--- config.mk ---
export PLATFORM = ihp-sg13g2
export DESIGN_NAME = fpga_receiver
export DESIGN_NICKNAME = d
export VERILOG_FILES = /design/src/rtl/fpga_link_pkg.sv /design/src/rtl/fpga_shift_in_register.sv /design/src/rtl/fpga_receiver.sv
export SDC_FILE = /design/constraint.sdc
export NUM_CORES = 1
export LEC_CHECK = 0
export ABC_CLOCK_PERIOD_IN_PS = 1300
export BUFFER_PORTS_ARGS = -buffer_cell sg13g2_buf_2
export CORE_AREA = 22 22 85 88
export CTS_CLUSTER_DIAMETER = 80
export DETAILED_ROUTE_END_ITERATION = 6
export DIE_AREA = 0 0 107 110
export GPL_TIMING_DRIVEN = 0
export HOLD_SLACK_MARGIN = 0.15
export PLACE_DENSITY = 0.71
export SETUP_SLACK_MARGIN = 0.4
export SLEW_MARGIN = 20
export SYNTH_ARGS = -nofsm -noshare
export SYNTH_HDL_FRONTEND = slang
export SYNTH_SLANG_ARGS = --single-unit
--- constraint.sdc ---
create_clock -name clk -period 1.3 [get_ports clk]
set_clock_uncertainty 0.15 [all_clocks]
set_input_delay 0.065 -clock clk [delete_from_list [all_inputs] [get_ports clk]]
set_output_delay 0.065 -clock clk [all_outputs]
set_load 0.02 [all_outputs]
--- src/rtl/fpga_link_pkg.sv ---
// fpga_link_pkg: shared FPGA-to-FPGA link definitions (state encoding, default frame width, default timeout)
package fpga_link_pkg;
  typedef enum logic [2:0] {
    ST_IDLE     = 3'd0,
    ST_ACK      = 3'd1,
    ST_SHIFT    = 3'd2,
    ST_WAIT_FIN = 3'd3,
    ST_DONE     = 3'd4
  } link_state_e;
  localparam int LINK_WIDTH   = 8;
  localparam int LINK_TIMEOUT = 255;
endpackage

--- src/rtl/fpga_shift_in_register.sv ---
// fpga_shift_in_register: WIDTH-bit serial-in/parallel-out register, MSB first.
//   clk, reset (async active-low), clr_i (sync clear), en_i (shift enable),
//   d_i (serial bit in), q_o (parallel word out)
module fpga_shift_in_register #(
  parameter int WIDTH = 8
) (
  input  logic             clk,
  input  logic             reset,
  input  logic             clr_i,
  input  logic             en_i,
  input  logic             d_i,
  output logic [WIDTH-1:0] q_o
);
  logic [WIDTH-1:0] shift_q;
  always_ff @(posedge clk or negedge reset)
    if (!reset) shift_q <= '0;
    else if (clr_i) shift_q <= '0;
    else if (en_i) shift_q <= {shift_q[WIDTH-2:0], d_i};
  assign q_o = shift_q;
endmodule

--- src/rtl/fpga_receiver.sv ---
// fpga_receiver: serial-to-parallel receiver for the FPGA-to-FPGA link with host valid/read handshake.
//   clk, reset (async active-low)
//   sendToOther/dataIn/finish : request level, MSB-first serial data, end-of-frame from transmitter
//   acknowledge               : grant to transmitter (withheld while an unread word is pending)
//   hostRead, dataOut, dataValid : host side of the assembled word
//   busy                      : any state other than IDLE
//   timeoutErr                : sticky watchdog abort flag, only with FPGA_RX_TIMEOUT_EN, else 0
module fpga_receiver
  import fpga_link_pkg::*;
#(
  parameter int WIDTH = LINK_WIDTH
`ifdef FPGA_RX_TIMEOUT_EN
  , parameter int TIMEOUT = LINK_TIMEOUT
`endif
) (
  input  logic             clk,
  input  logic             reset,
  input  logic             sendToOther,
  input  logic             dataIn,
  input  logic             finish,
  input  logic             hostRead,
  output logic             acknowledge,
  output logic [WIDTH-1:0] dataOut,
  output logic             dataValid,
  output logic             busy,
  output logic             timeoutErr
);
  localparam int CW = $clog2(WIDTH) + 1;
  link_state_e      state_q, state_d;
  logic [CW-1:0]    cnt_q, cnt_d;
  logic [WIDTH-1:0] data_q, data_d, shift_w;
  logic             ack_q, ack_d, valid_q, valid_d, complete;
`ifdef FPGA_RX_TIMEOUT_EN
  localparam int WW = $clog2(TIMEOUT + 1);
  logic [WW-1:0] wdog_q, wdog_d;
  logic          tmo_q, tmo_d, tmo_fire;
  assign tmo_fire = (state_q != ST_IDLE) && (wdog_q == WW'(TIMEOUT - 1));
`endif
  fpga_shift_in_register #(.WIDTH(WIDTH)) u_shift (
    .clk   (clk),
    .reset (reset),
    .clr_i (state_q == ST_ACK),
    .en_i  (state_q == ST_SHIFT),
    .d_i   (dataIn),
    .q_o   (shift_w)
  );
  always_comb begin
    state_d = state_q;
    case (state_q)
      ST_IDLE:     state_d = (sendToOther && !valid_q) ? ST_ACK : ST_IDLE;
      ST_ACK:      state_d = sendToOther ? ST_SHIFT : ST_IDLE;
      ST_SHIFT:    state_d = !sendToOther ? ST_IDLE : (cnt_q == CW'(WIDTH - 1)) ? ST_WAIT_FIN : ST_SHIFT;
      ST_WAIT_FIN: state_d = !sendToOther ? ST_IDLE : finish ? ST_DONE : ST_WAIT_FIN;
      ST_DONE:     state_d = sendToOther ? ST_DONE : ST_IDLE;
      default:     state_d = ST_IDLE;
    endcase
`ifdef FPGA_RX_TIMEOUT_EN
    if (tmo_fire) state_d = ST_IDLE;
`endif
    // Completion is derived from the final next state so aborts and timeouts never latch a word.
    complete = (state_q == ST_WAIT_FIN) && (state_d == ST_DONE);
    cnt_d    = (state_q == ST_SHIFT) ? cnt_q + 1'b1 : '0;
    ack_d    = state_d inside {ST_ACK, ST_SHIFT, ST_WAIT_FIN};
    valid_d  = complete || (valid_q && !hostRead);
    data_d   = complete ? shift_w : data_q;
  end
`ifdef FPGA_RX_TIMEOUT_EN
  always_comb begin
    wdog_d = (state_d != state_q || state_q == ST_IDLE) ? '0 : wdog_q + 1'b1;
    tmo_d  = tmo_fire || (tmo_q && !complete);
  end
  always_ff @(posedge clk or negedge reset)
    if (!reset) begin
      wdog_q <= '0;
      tmo_q  <= 1'b0;
    end else begin
      wdog_q <= wdog_d;
      tmo_q  <= tmo_d;
    end
  assign timeoutErr = tmo_q;
`else
  assign timeoutErr = 1'b0;
`endif
  always_ff @(posedge clk or negedge reset)
    if (!reset) begin
      state_q <= ST_IDLE;
      cnt_q   <= '0;
      ack_q   <= 1'b0;
      valid_q <= 1'b0;
      data_q  <= '0;
    end else begin
      state_q <= state_d;
      cnt_q   <= cnt_d;
      ack_q   <= ack_d;
      valid_q <= valid_d;
      data_q  <= data_d;
    end
  assign acknowledge = ack_q;
  assign dataOut     = data_q;
  assign dataValid   = valid_q;
  assign busy        = (state_q != ST_IDLE);
endmodule

* Yosys cells after proc, flatten, opt, wreduce, memory -nomap -nowiden
Cells that the tools add are included.
** Word-level totals
- Register bits :: 25
- Bits of input ports :: 6
- Output and inout port bits :: 12
- Logic and storage cells :: 37
** Cells by class
- Add/subtract/negate cells :: 1
- Eq/ne operators :: 9
- Muxes and demuxes :: 11
- Reduce and logical (&&, ||, !) cells :: 10
** Operators with widths (number)
- two-way mux 8 bit :: 2
- one-hot mux 3 bit (5 select lines) :: 1
- == test 3 x 2 -> 1 bit, second input constant :: 4
- two-way mux 3 bit :: 3
- == test 3 x 1 -> 1 bit, second input constant :: 2
- == test 3 bit, second input constant :: 2
- nonzero test 3 bit :: 2
- adder 4 x 1 -> 4 bit, second input constant :: 1
- == test 4 x 3 -> 1 bit, second input constant :: 1
- two-way mux 2 bit :: 2
- two-way mux 4 bit :: 1
- logical AND 1 bit :: 3
- logical NOT 3 bit :: 1
- logical NOT 1 bit :: 2
- two-way mux 1 bit :: 2
- nonzero test 2 bit :: 1
- logical OR 1 bit :: 1

* Logic depth before layout (Yosys ltp)
Gate-level depths: netlist of run 1.
- Word-level depth :: 7
- Mapped depth :: 5

* Cells and area by module
From an unflattened synthesis of run 1, not the netlist that was laid out.
** Unflattened totals
- Cells, all modules :: 91
- Area, all modules :: 1908.7 µm²
** Modules (own cells, without submodules)
- fpga_receiver :: instances 1, cells each 58, area each 1290.0 µm²
- fpga_shift_in_register :: instances 1, cells each 33, area each 618.7 µm²

* Worst setup path before layout of run 1
OpenSTA, ideal clock, no wires.
- Path type :: reg2reg
- From :: reg state_q[1]
- To :: reg data_q[0], in the netlist dataOut[0]
- Arrival time :: 0.750 ns
- Data required time :: 1.031 ns
- Setup slack :: 0.281 ns
- Stages on the path, launching flop included :: 6
- Period minus slack after synthesis :: 1.019 ns
- Cell sequence :: dfrbpq_1 -> nor2b_2 -> buf_4 -> nand3_1 -> buf_4 -> mux2_1
** Between the ends
- Word-level cells in the longest chain between the ends :: 4
** Ends and longest elaborated chain
- start: declaration :: RTL line fpga_receiver.sv:29 : link_state_e state_q, state_d;
- start signal: assignment :: RTL line fpga_receiver.sv:92 : state_q <= state_d;
- == test 3 bit, or another cell as far along :: RTL line fpga_receiver.sv:49 : case (state_q)
- one-hot mux 3 bit (5 select lines) :: RTL line fpga_receiver.sv:49
- == test 3 bit :: RTL line fpga_receiver.sv:61 : complete = (state_q == ST_WAIT_FIN) && (state_d == ST_DONE);
- logical AND 1 bit (*) :: RTL line fpga_receiver.sv:61
- end signal: assignment :: RTL line fpga_receiver.sv:96 : data_q <= data_d;
- end: declaration :: RTL line fpga_receiver.sv:31 : logic [WIDTH-1:0] data_q, data_d, shift_w;
Every way passes the cells marked *; elsewhere a longest branch is shown, timed or not.
A chain may end at the register's enable or synchronous reset.

* Worst setup path in the final report of run 1
- From :: reg state_q[1]
- To :: reg data_q[3], in the netlist dataOut[3]
The elaborated chain is that of the path after synthesis.

==> results of run 1 <==
==> cells by family (layout without fill, tap and decap cells) <==
| kind of cell | Yosys count | in the layout | synth area share |
|---|---|---|---|
| compound gates | 23 | 23 | 0.120 |
| xor+xnor | 3 | 3 | 0.0224 |
| buf+inv | 8 | 56 | 0.0365 |
| flops | 25 | 25 | 0.631 |
| mux | 8 | 8 | 0.0748 |
| other cells | 1 | 1 | 0.00374 |
| simple gates | 25 | 25 | 0.111 |
==> worst max-delay path by stage <==
stage,startpoint,to,slack (ns),cells past startpoint
after detailed placement,state_q[1],dataOut[4],0.07,6
after global placement,state_q[1],dataOut[5],0.28,5
after global routing,state_q[1],busy,0.16,5
final,state_q[1],dataOut[3],0.20,6
after floorplan,state_q[1],dataOut[0],0.33,5
after CTS,state_q[1],dataOut[7],0.25,6
==> layer usage <==
layer | vias up | GRT usage | wire length (um)
Metal3 | 48 | 0.0640 | 1530
Metal4 | 0 | 0 | 313
Metal2 | 397 | 0.142 | 2060
Metal5 | - | 0 | 0
Metal1 | 441 | - | -
==> where the power goes <==
group	switching, mW	internal (mW)
Sequential	0.0334	1.12
Combinational	0.145	0.166
Clock	0.164	0.0843
==> synth_stat cells (all sizes together), types with 2 or more instances <==
| master | instances | area (um^2) |
|---|---|---|
| a21o | 2 | 25.4 |
| a21oi | 2 | 18.1 |
| a22oi | 10 | 108 |
| buf | 6 | 59.9 |
| dfrbpq | 25 | 1220 |
| inv | 2 | 10.9 |
| mux2 | 8 | 145 |
| nand2 | 9 | 65.3 |
| nand2b | 3 | 27.2 |
| nand3 | 2 | 18.1 |
| nor2 | 2 | 14.5 |
| nor2b | 3 | 30.8 |
| nor3 | 4 | 36.3 |
| o21ai | 9 | 81.6 |
| xor2 | 2 | 29.0 |
==> registers in the layout, indices dropped and copies added (netlist names) <==
register,flops
cnt_q,4
dataOut,8
dataValid,1
u_shift.q_o,8
state_q,3
acknowledge,1
==> cells in the final DEF (no fill, tap or decap), drive strengths merged, types with 2 or more instances in the layout <==
master        n
nand2b        3
inv           5
a22oi        10
nand3         2
dlygate4sd3   3
a21oi         2
nand2         9
nor2b         3
a21o          2
o21ai         9
buf          48
nor3          4
mux2          8
dfrbpq       25
nor2          2
xor2          2
==> timing repair <==
item | 4_1_cts | 5_1_grt
pin swaps | 3 | 4
setup endpoints to repair | 24 | 26
setup buffers | 11 | 1
resized for setup | 25 | 10
hold endpoints to repair | 15 | 5
==> layout make-up <==
type / count / share of cell area
tie: 1 / 0.00281
clock inverter: 3 / 0.00632
sequential: 25 / 0.476
inverter: 2 / 0.00492
buffer: 6 / 0.0393
multi-input combinational: 59 / 0.265
timing repair buffer: 40 / 0.188
clock buffer: 5 / 0.0176
==> flow_summary.ini, run 1 <==
[pwr]
ir_worst_vdd_mv = 5.17
p_per_area_nw_per_um2 = 664
p_leak_nw = 114
total_power_mw = 1.72

[final_layout]
final_core_util = 0.639
fin_nets = 146
synthToLayoutAreaGrowth_pct = 33.1
final_cells = 141
fillCellCount = 180
multiInputGateArea_um2 = 684
drive_gt1_frac = 0.355
antenna_cells = 0
final_area_um2 = 2580
register_area_um2 = 1230

[place]
dpl.cell_count = 118
io_buffers = 16
dp_slack_ns = 0.0748
dpl.hpwl_mm = 2.38
place.gp.congestion = 0.464
dpl_cell_area_um2 = 2160

[worst_setup_path]
critPathBufInv = 3
crit_type = reg2reg
worst-r2r-cell-count = 6
critical_path.slowest_cell = dfrbpq_2
cp-end-kind = register
required_ns = 1.24
rr_startpoint = state_q[1]
timing.rr.end = dataOut[3]
crit_path_cell_trace = nor2b_2, buf_8, nand3_1, buf_4, buf_16, mux2_1
cpLargestDelayFamily = buffers and inverters
path_max_fanout = 8
ff2ff_setup_slack_ns = 0.20
arrival_ns = 1.04
critPathMaxStageDelay_ns = 0.22
cp-start-kind = register

[grt]
gr-total-overflow = 0
grt_pass1_wl_mm = 6.00
grt_max_degree = 9
first_global_vias = 882
antenna_found_initial = 0
track_usage = 0.0493

[yosys]
ys_types = 22
yosysSeqAreaShare = 0.631
syn_inst = 93
synth.net_count = 99
ys.flop_type = dfrbpq_1
ys_seq_elements = 25
synth_area_um2 = 1940
avgSynthCellArea_um2 = 20.9
ys_warn_count = 1

[outcome]
violations = negative hold slack
outcome = complete, but fails checks

[floorplanning]
initial_utilization = 0.480
die_w_um = 107
taps = 0
fp.dieH_um = 110
die_area_um2 = 11800
row_count = 17
io_pins = 18
core_area_um2 = 4040

[sta]
fin_crit_sh = 0.848
finalHoldViolCount = 4
worstMarginPinSlew_ns = 0.235
slew_headroom = 0.906
setup_viol = 0
period_minus_slack_ns = 1.10
hold_ws_ns = -0.118
finalMaxSlewViolations = 0
timing.final.ws_setup_ns = 0.197
grt_setup_unrepaired = true
drv_fanout = 0
fin_setup_tns_ns = 0
clock.fmax_mhz = 907

[route]
routed_wl_mm = 3.90
drtPass1Iterations = 4
viasPerCell = 6.28
drc = 0
vias = 886
ant_nets = 0
drt_iter0_markers = 85
wl_per_cell_um = 27.7

[clock_tree]
htreeDepth = 2
clk_pin_slew_ns = 0.08
clkSinkCount = 25
insertion_delay_ns = 0.21
clock_path_buffers = 2
root_buffer = buf_2
cts_tree = built
numCtsBuffers = 5
ctsHoldBuffers = 3

[job]
cap_violations = 0

[worst_hold_path]
hold_class = in2reg
hold_path_depth = 2
hold_start = sendToOther
hold_end = state_q[2]
Power figures use the tool's default switching activity.
==> inputs of run 2 (changes only) <==
Settings changed: ABC_CLOCK_PERIOD_IN_PS 1300 to 1000, CORE_AREA 22 22 85 88 to default, CORE_MARGIN from default to 22, CORE_UTILIZATION from default to 49, DIE_AREA 0 0 107 110 to default, PLACE_DENSITY 0.71 to 0.73.
Clock period 1.3 ns to 1 ns, I/O delays scaled along.
==> run 2 against run 1 <==
The flow finishes with violations (negative hold slack, negative setup slack). Register-to-register slack lost 0.32 ns. Combinational power grew 71%. Worst setup slack lost 0.32 ns. Maximum frequency shrank 2.1%. Core utilization grew 12 points. Sequential power grew 31%. First-iteration DRC count shrank 12%. Design area grew 11%. Critical path depth grew 1. Via count grew 3.0%. Clock power grew 29%. Critical endpoint is now dataOut[2].
==> flow_summary.ini, run 2 (synthesis results as in run 1) <==
[clock_tree]
root_buffer = buf_2
htreeDepth = 2
clk_pin_slew_ns = 0.08
insertion_delay_ns = 0.21
cts_tree = built
clock_path_buffers = 2
clkSinkCount = 25
numCtsBuffers = 5

[worst_setup_path]
crit_type = reg2reg
cpLargestDelayFamily = buffers and inverters
required_ns = 0.93
critical_path.slowest_cell = dfrbpq_2
arrival_ns = 1.06
path_max_fanout = 8
critPathMaxStageDelay_ns = 0.21
critPathBufInv = 4
cp-start-kind = register
cp-end-kind = register
cp_common_cell = buf_16
crit_path_cell_trace = nor2b_2, buf_8, buf_16, nand3_1, buf_4, buf_16, mux2_1

[sta]
period_minus_slack_ns = 1.13
timing.final.ws_setup_ns = -0.126
setup_viol = 18
finalMaxSlewViolations = 0
hold_ws_ns = -0.183
slew_headroom = 0.941
clock.fmax_mhz = 888
grt_setup_unrepaired = true
worstMarginPinSlew_ns = 0.149
finalHoldViolCount = 4
fin_setup_tns_ns = -1.56
drv_fanout = 0
fin_crit_sh = 1.13

[grt]
track_usage = 0.0513
gr-total-overflow = 0
antenna_found_initial = 0
first_global_vias = 885
grt_max_degree = 9
grt_pass1_wl_mm = 6.06

[floorplanning]
core_area_um2 = 3770
die_w_um = 107
io_pins = 18
die_area_um2 = 11400
taps = 0
row_count = 16
initial_utilization = 0.514
fp.dieH_um = 107

[worst_hold_path]
hold_class = in2reg

[final_layout]
drive_gt1_frac = 0.476
register_area_um2 = 1250
final_cells = 147
fin_nets = 152
mostFrequentLayoutCells = buf_1 (20), buf_8 (16), buf_2 (16), dfrbpq_2 (15)
multiInputGateArea_um2 = 715
synthToLayoutAreaGrowth_pct = 47.7
final_core_util = 0.760
final_common_cell = buf_1
antenna_cells = 0
fillCellCount = 139

[place]
dpl.hpwl_mm = 2.53
dpl.cell_count = 118
io_buffers = 16
place.gp.congestion = 0.453

[outcome]
violations = negative hold slack, negative setup slack
outcome = complete, but fails checks

[pwr]
total_power_mw = 2.37
p_leak_nw = 88.0
p_per_area_nw_per_um2 = 827
ir_worst_vdd_mv = 5.93

[route]
vias = 913
wl_per_cell_um = 29.3
drc = 0
ant_nets = 0
drtPass1Iterations = 4
viasPerCell = 6.21
routed_wl_mm = 4.30
drt_iter0_markers = 75

[job]
cap_violations = 0
[run 2: routing by layer]
layer / wire (um) / vias to the layer above / GRT usage
Metal3: 1560 / 35 / 0.0708
Metal1: - / 453 / -
Metal4: 261 / 0 / 0
Metal5: 0 / - / 0
Metal2: 2480 / 425 / 0.145
[run 2: power breakdown]
group / internal (mW) / switching [mW] / total, mW
clock: 0.110 / 0.210 / 0.319
combinational: 0.313 / 0.220 / 0.533
sequential: 1.47 / 0.0494 / 1.52
[run 2: final timing paths]
| check | start | endpoint | slack, ns | cells after the start |
|---|---|---|---|---|
| max reg2reg | state_q[1] | dataOut[2] | -0.13 | 7 |
| min | hostRead | dataValid | -0.18 | 2 |
| min in group asynchronous | reset | dataValid | 0.13 | 3 |
| max in group asynchronous | reset | u_shift.q_o[4] | 0.51 | 3 |
| min reg2reg | u_shift.q_o[7] | u_shift.q_o[7] | 0.17 | 2 |
| max | state_q[1] | dataOut[2] | -0.13 | 7 |
[run 2: metrics by stage]
stage | setup slack, ns | hold slack (ns) | instance area [um^2]
2_1_floorplan | 0.0362 | -0.0262 | 2060
3_3_place_gp | -0.0166 | 0.0348 | 2210
3_5_place_dp | -0.414 | 0.0399 | 2270
4_1_cts | -0.118 | -0.191 | 2710
5_1_grt | -0.163 | -0.197 | 2870
6_report | -0.126 | -0.183 | 2870
[run 2: worst reg2reg max path, stage delays in order (launching register included)]
cell and delay (ns):
dfrbpq_2 0.21, nor2b_2 0.11, buf_8 0.09, buf_16 0.06
nand3_1 0.08, buf_4 0.11, buf_16 0.08, mux2_1 0.13
[run 2: repair_timing]
item,in CTS,in global routing
endpoints found under the hold margin,19,13
gates resized for setup,39,16
pin swaps,5,5
setup buffers,13,8
endpoints found under the setup margin,40,44
[run 2: layout make-up]
| class | instances | share of cell area |
|---|---|---|
| inverter | 2 | 0.00443 |
| clock buffer | 5 | 0.0158 |
| tie | 1 | 0.00253 |
| timing repair buffer | 46 | 0.237 |
| sequential | 25 | 0.437 |
| multi-input combinational | 59 | 0.249 |
| buffer | 6 | 0.0481 |
| clock inverter | 3 | 0.00570 |
==> inputs of run 3 (changes only) <==
Settings changed: GPL_TIMING_DRIVEN 0 to default.
==> run 3 against run 2 <==
The run still ends with negative hold slack, negative setup slack unresolved. Clock-buffer cell count is the same. Sequential share of layout area is 3.2 points higher. Combinational power decreased by 23%.
==> flow_summary.ini, run 3 (synthesis results as in run 1) <==
[worst_setup_path]
cp-startpoint = state_q[1]
required_ns = 0.94
worstSetupEndpoint = dataOut[0]
arrival_ns = 0.96
path_max_fanout = 8
crit_path_cell_trace = nor2b_2, nand3_1, buf_8, mux2_1
ff2ff_setup_slack_ns = -0.03
rr_startpoint = state_q[1]
critical_path.slowest_cell = dfrbpq_2
timing.rr.end = dataOut[0]
cp-end-kind = register
critPathBufInv = 1
crit_type = reg2reg
critPathMaxStageDelay_ns = 0.22
worst-r2r-cell-count = 4
cp-start-kind = register
critical_path_depth = 4
cpLargestDelayFamily = simple AND/OR/NAND/NOR gates

[floorplanning]
core_area_um2 = 3770
fp.dieH_um = 107
taps = 0
die_area_um2 = 11400
row_count = 16
die_w_um = 107
initial_utilization = 0.514
io_pins = 18

[clock_tree]
clkSinkCount = 25
clk_pin_slew_ns = 0.07
cts_tree = built
clock_path_buffers = 2
insertion_delay_ns = 0.21
root_buffer = buf_2
htreeDepth = 2
numCtsBuffers = 5

[sta]
finalMaxSlewViolations = 0
drv_fanout = 0
period_minus_slack_ns = 1.03
timing.final.ws_setup_ns = -0.0256
grt_setup_unrepaired = true
setup_viol = 8
finalHoldViolCount = 8
clock.fmax_mhz = 975
slew_headroom = 0.925
hold_ws_ns = -0.181
worstMarginPinSlew_ns = 0.189
fin_crit_sh = 1.03
fin_setup_tns_ns = -0.0638

[route]
ant_nets = 0
vias = 861
routed_wl_mm = 3.58
drtPass1Iterations = 4
wl_per_cell_um = 25.5
drt_iter0_markers = 57
viasPerCell = 6.15
drc = 0

[pwr]
ir_worst_vdd_mv = 4.57
p_leak_nw = 94.8
p_per_area_nw_per_um2 = 844

[final_layout]
drive_gt1_frac = 0.471
mostFrequentLayoutCells = buf_1 (18), buf_8 (16), buf_2 (15), dfrbpq_2 (14), dfrbpq_1 (11)
final_common_cell = buf_1
fin_nets = 145
synthToLayoutAreaGrowth_pct = 37.5
final_core_util = 0.707
antenna_cells = 0

[worst_hold_path]
hold_class = in2reg
hold_path_depth = 2

[outcome]
violations = negative hold slack, negative setup slack
outcome = complete, but fails checks

[place]
place.gp.congestion = 0.453
io_buffers = 16
dpl.hpwl_mm = 2.25

[job]
cap_violations = 0

[grt]
grt_max_degree = 9
gr-total-overflow = 0
grt_pass1_wl_mm = 5.20
first_global_vias = 831
track_usage = 0.0440
antenna_found_initial = 0
run 3: cell count changes in the layout (fill, tap and decap cells not counted):
cell,delta
a21oi_1,-1
a21oi_2,+1
buf_1,-2
buf_16,-4
buf_2,-1
dfrbpq_1,+1
dfrbpq_2,-1
nand2_1,-1
nand2_2,+1
run 3: worst min path at each step:
| stage | startpoint | endpoint | slack (ns) |
|---|---|---|---|
| finish | hostRead | dataValid | -0.18 |
| global route | hostRead | dataValid | -0.19 |
| CTS | hostRead | dataValid | -0.19 |
| detailed placement | hostRead | dataValid | 0.04 |
| global placement | hostRead | dataValid | 0.04 |
| floorplan | hostRead | dataValid | -0.03 |
run 3: what timing repair did:
action	in CTS	in global routing
endpoints found under the setup margin	36	36
pin swaps	2	9
resized for setup	22	23
setup buffers	12	6
endpoints found under the hold margin	28	26
run 3: metrics by stage:
step           instances  instance area [um^2]  setup WS (ns)  power (mW)
6_report             140                  2670        -0.0256        2.25
5_1_grt              140                  2670        -0.0620        2.32
4_1_cts              134                  2480         0.0185        2.16
3_5_place_dp         114                  2180         0.0520        1.78
3_3_place_gp         114                  2180         0.0709        1.78
2_1_floorplan         93                  2060         0.0362        1.73
run 3: where the power goes:
part,internal (mW),switching [mW]
Clock,0.110,0.210
Sequential,1.47,0.0550
Combinational,0.223,0.187
Total,1.80,0.452
run 3: cell type report:
| cell class | instances | area [um^2] |
|---|---|---|
| clock buffer | 5 | 45.4 |
| multi-input combinational | 59 | 724 |
| fill | 158 | 1100 |
| clock inverter | 3 | 16.3 |
| timing repair buffer | 45 | 613 |
| tie | 1 | 7.26 |
| inverter | 2 | 12.7 |
| sequential | 25 | 1250 |
run 3: layer usage:
| metal | global-route usage | wire length, um | share of wire |
|---|---|---|---|
| Metal5 | 0 | 0 | 0 |
| Metal2 | 0.125 | 2180 | 0.61 |
| Metal4 | 0 | 55 | 0.015 |
| Metal3 | 0.0604 | 1340 | 0.37 |
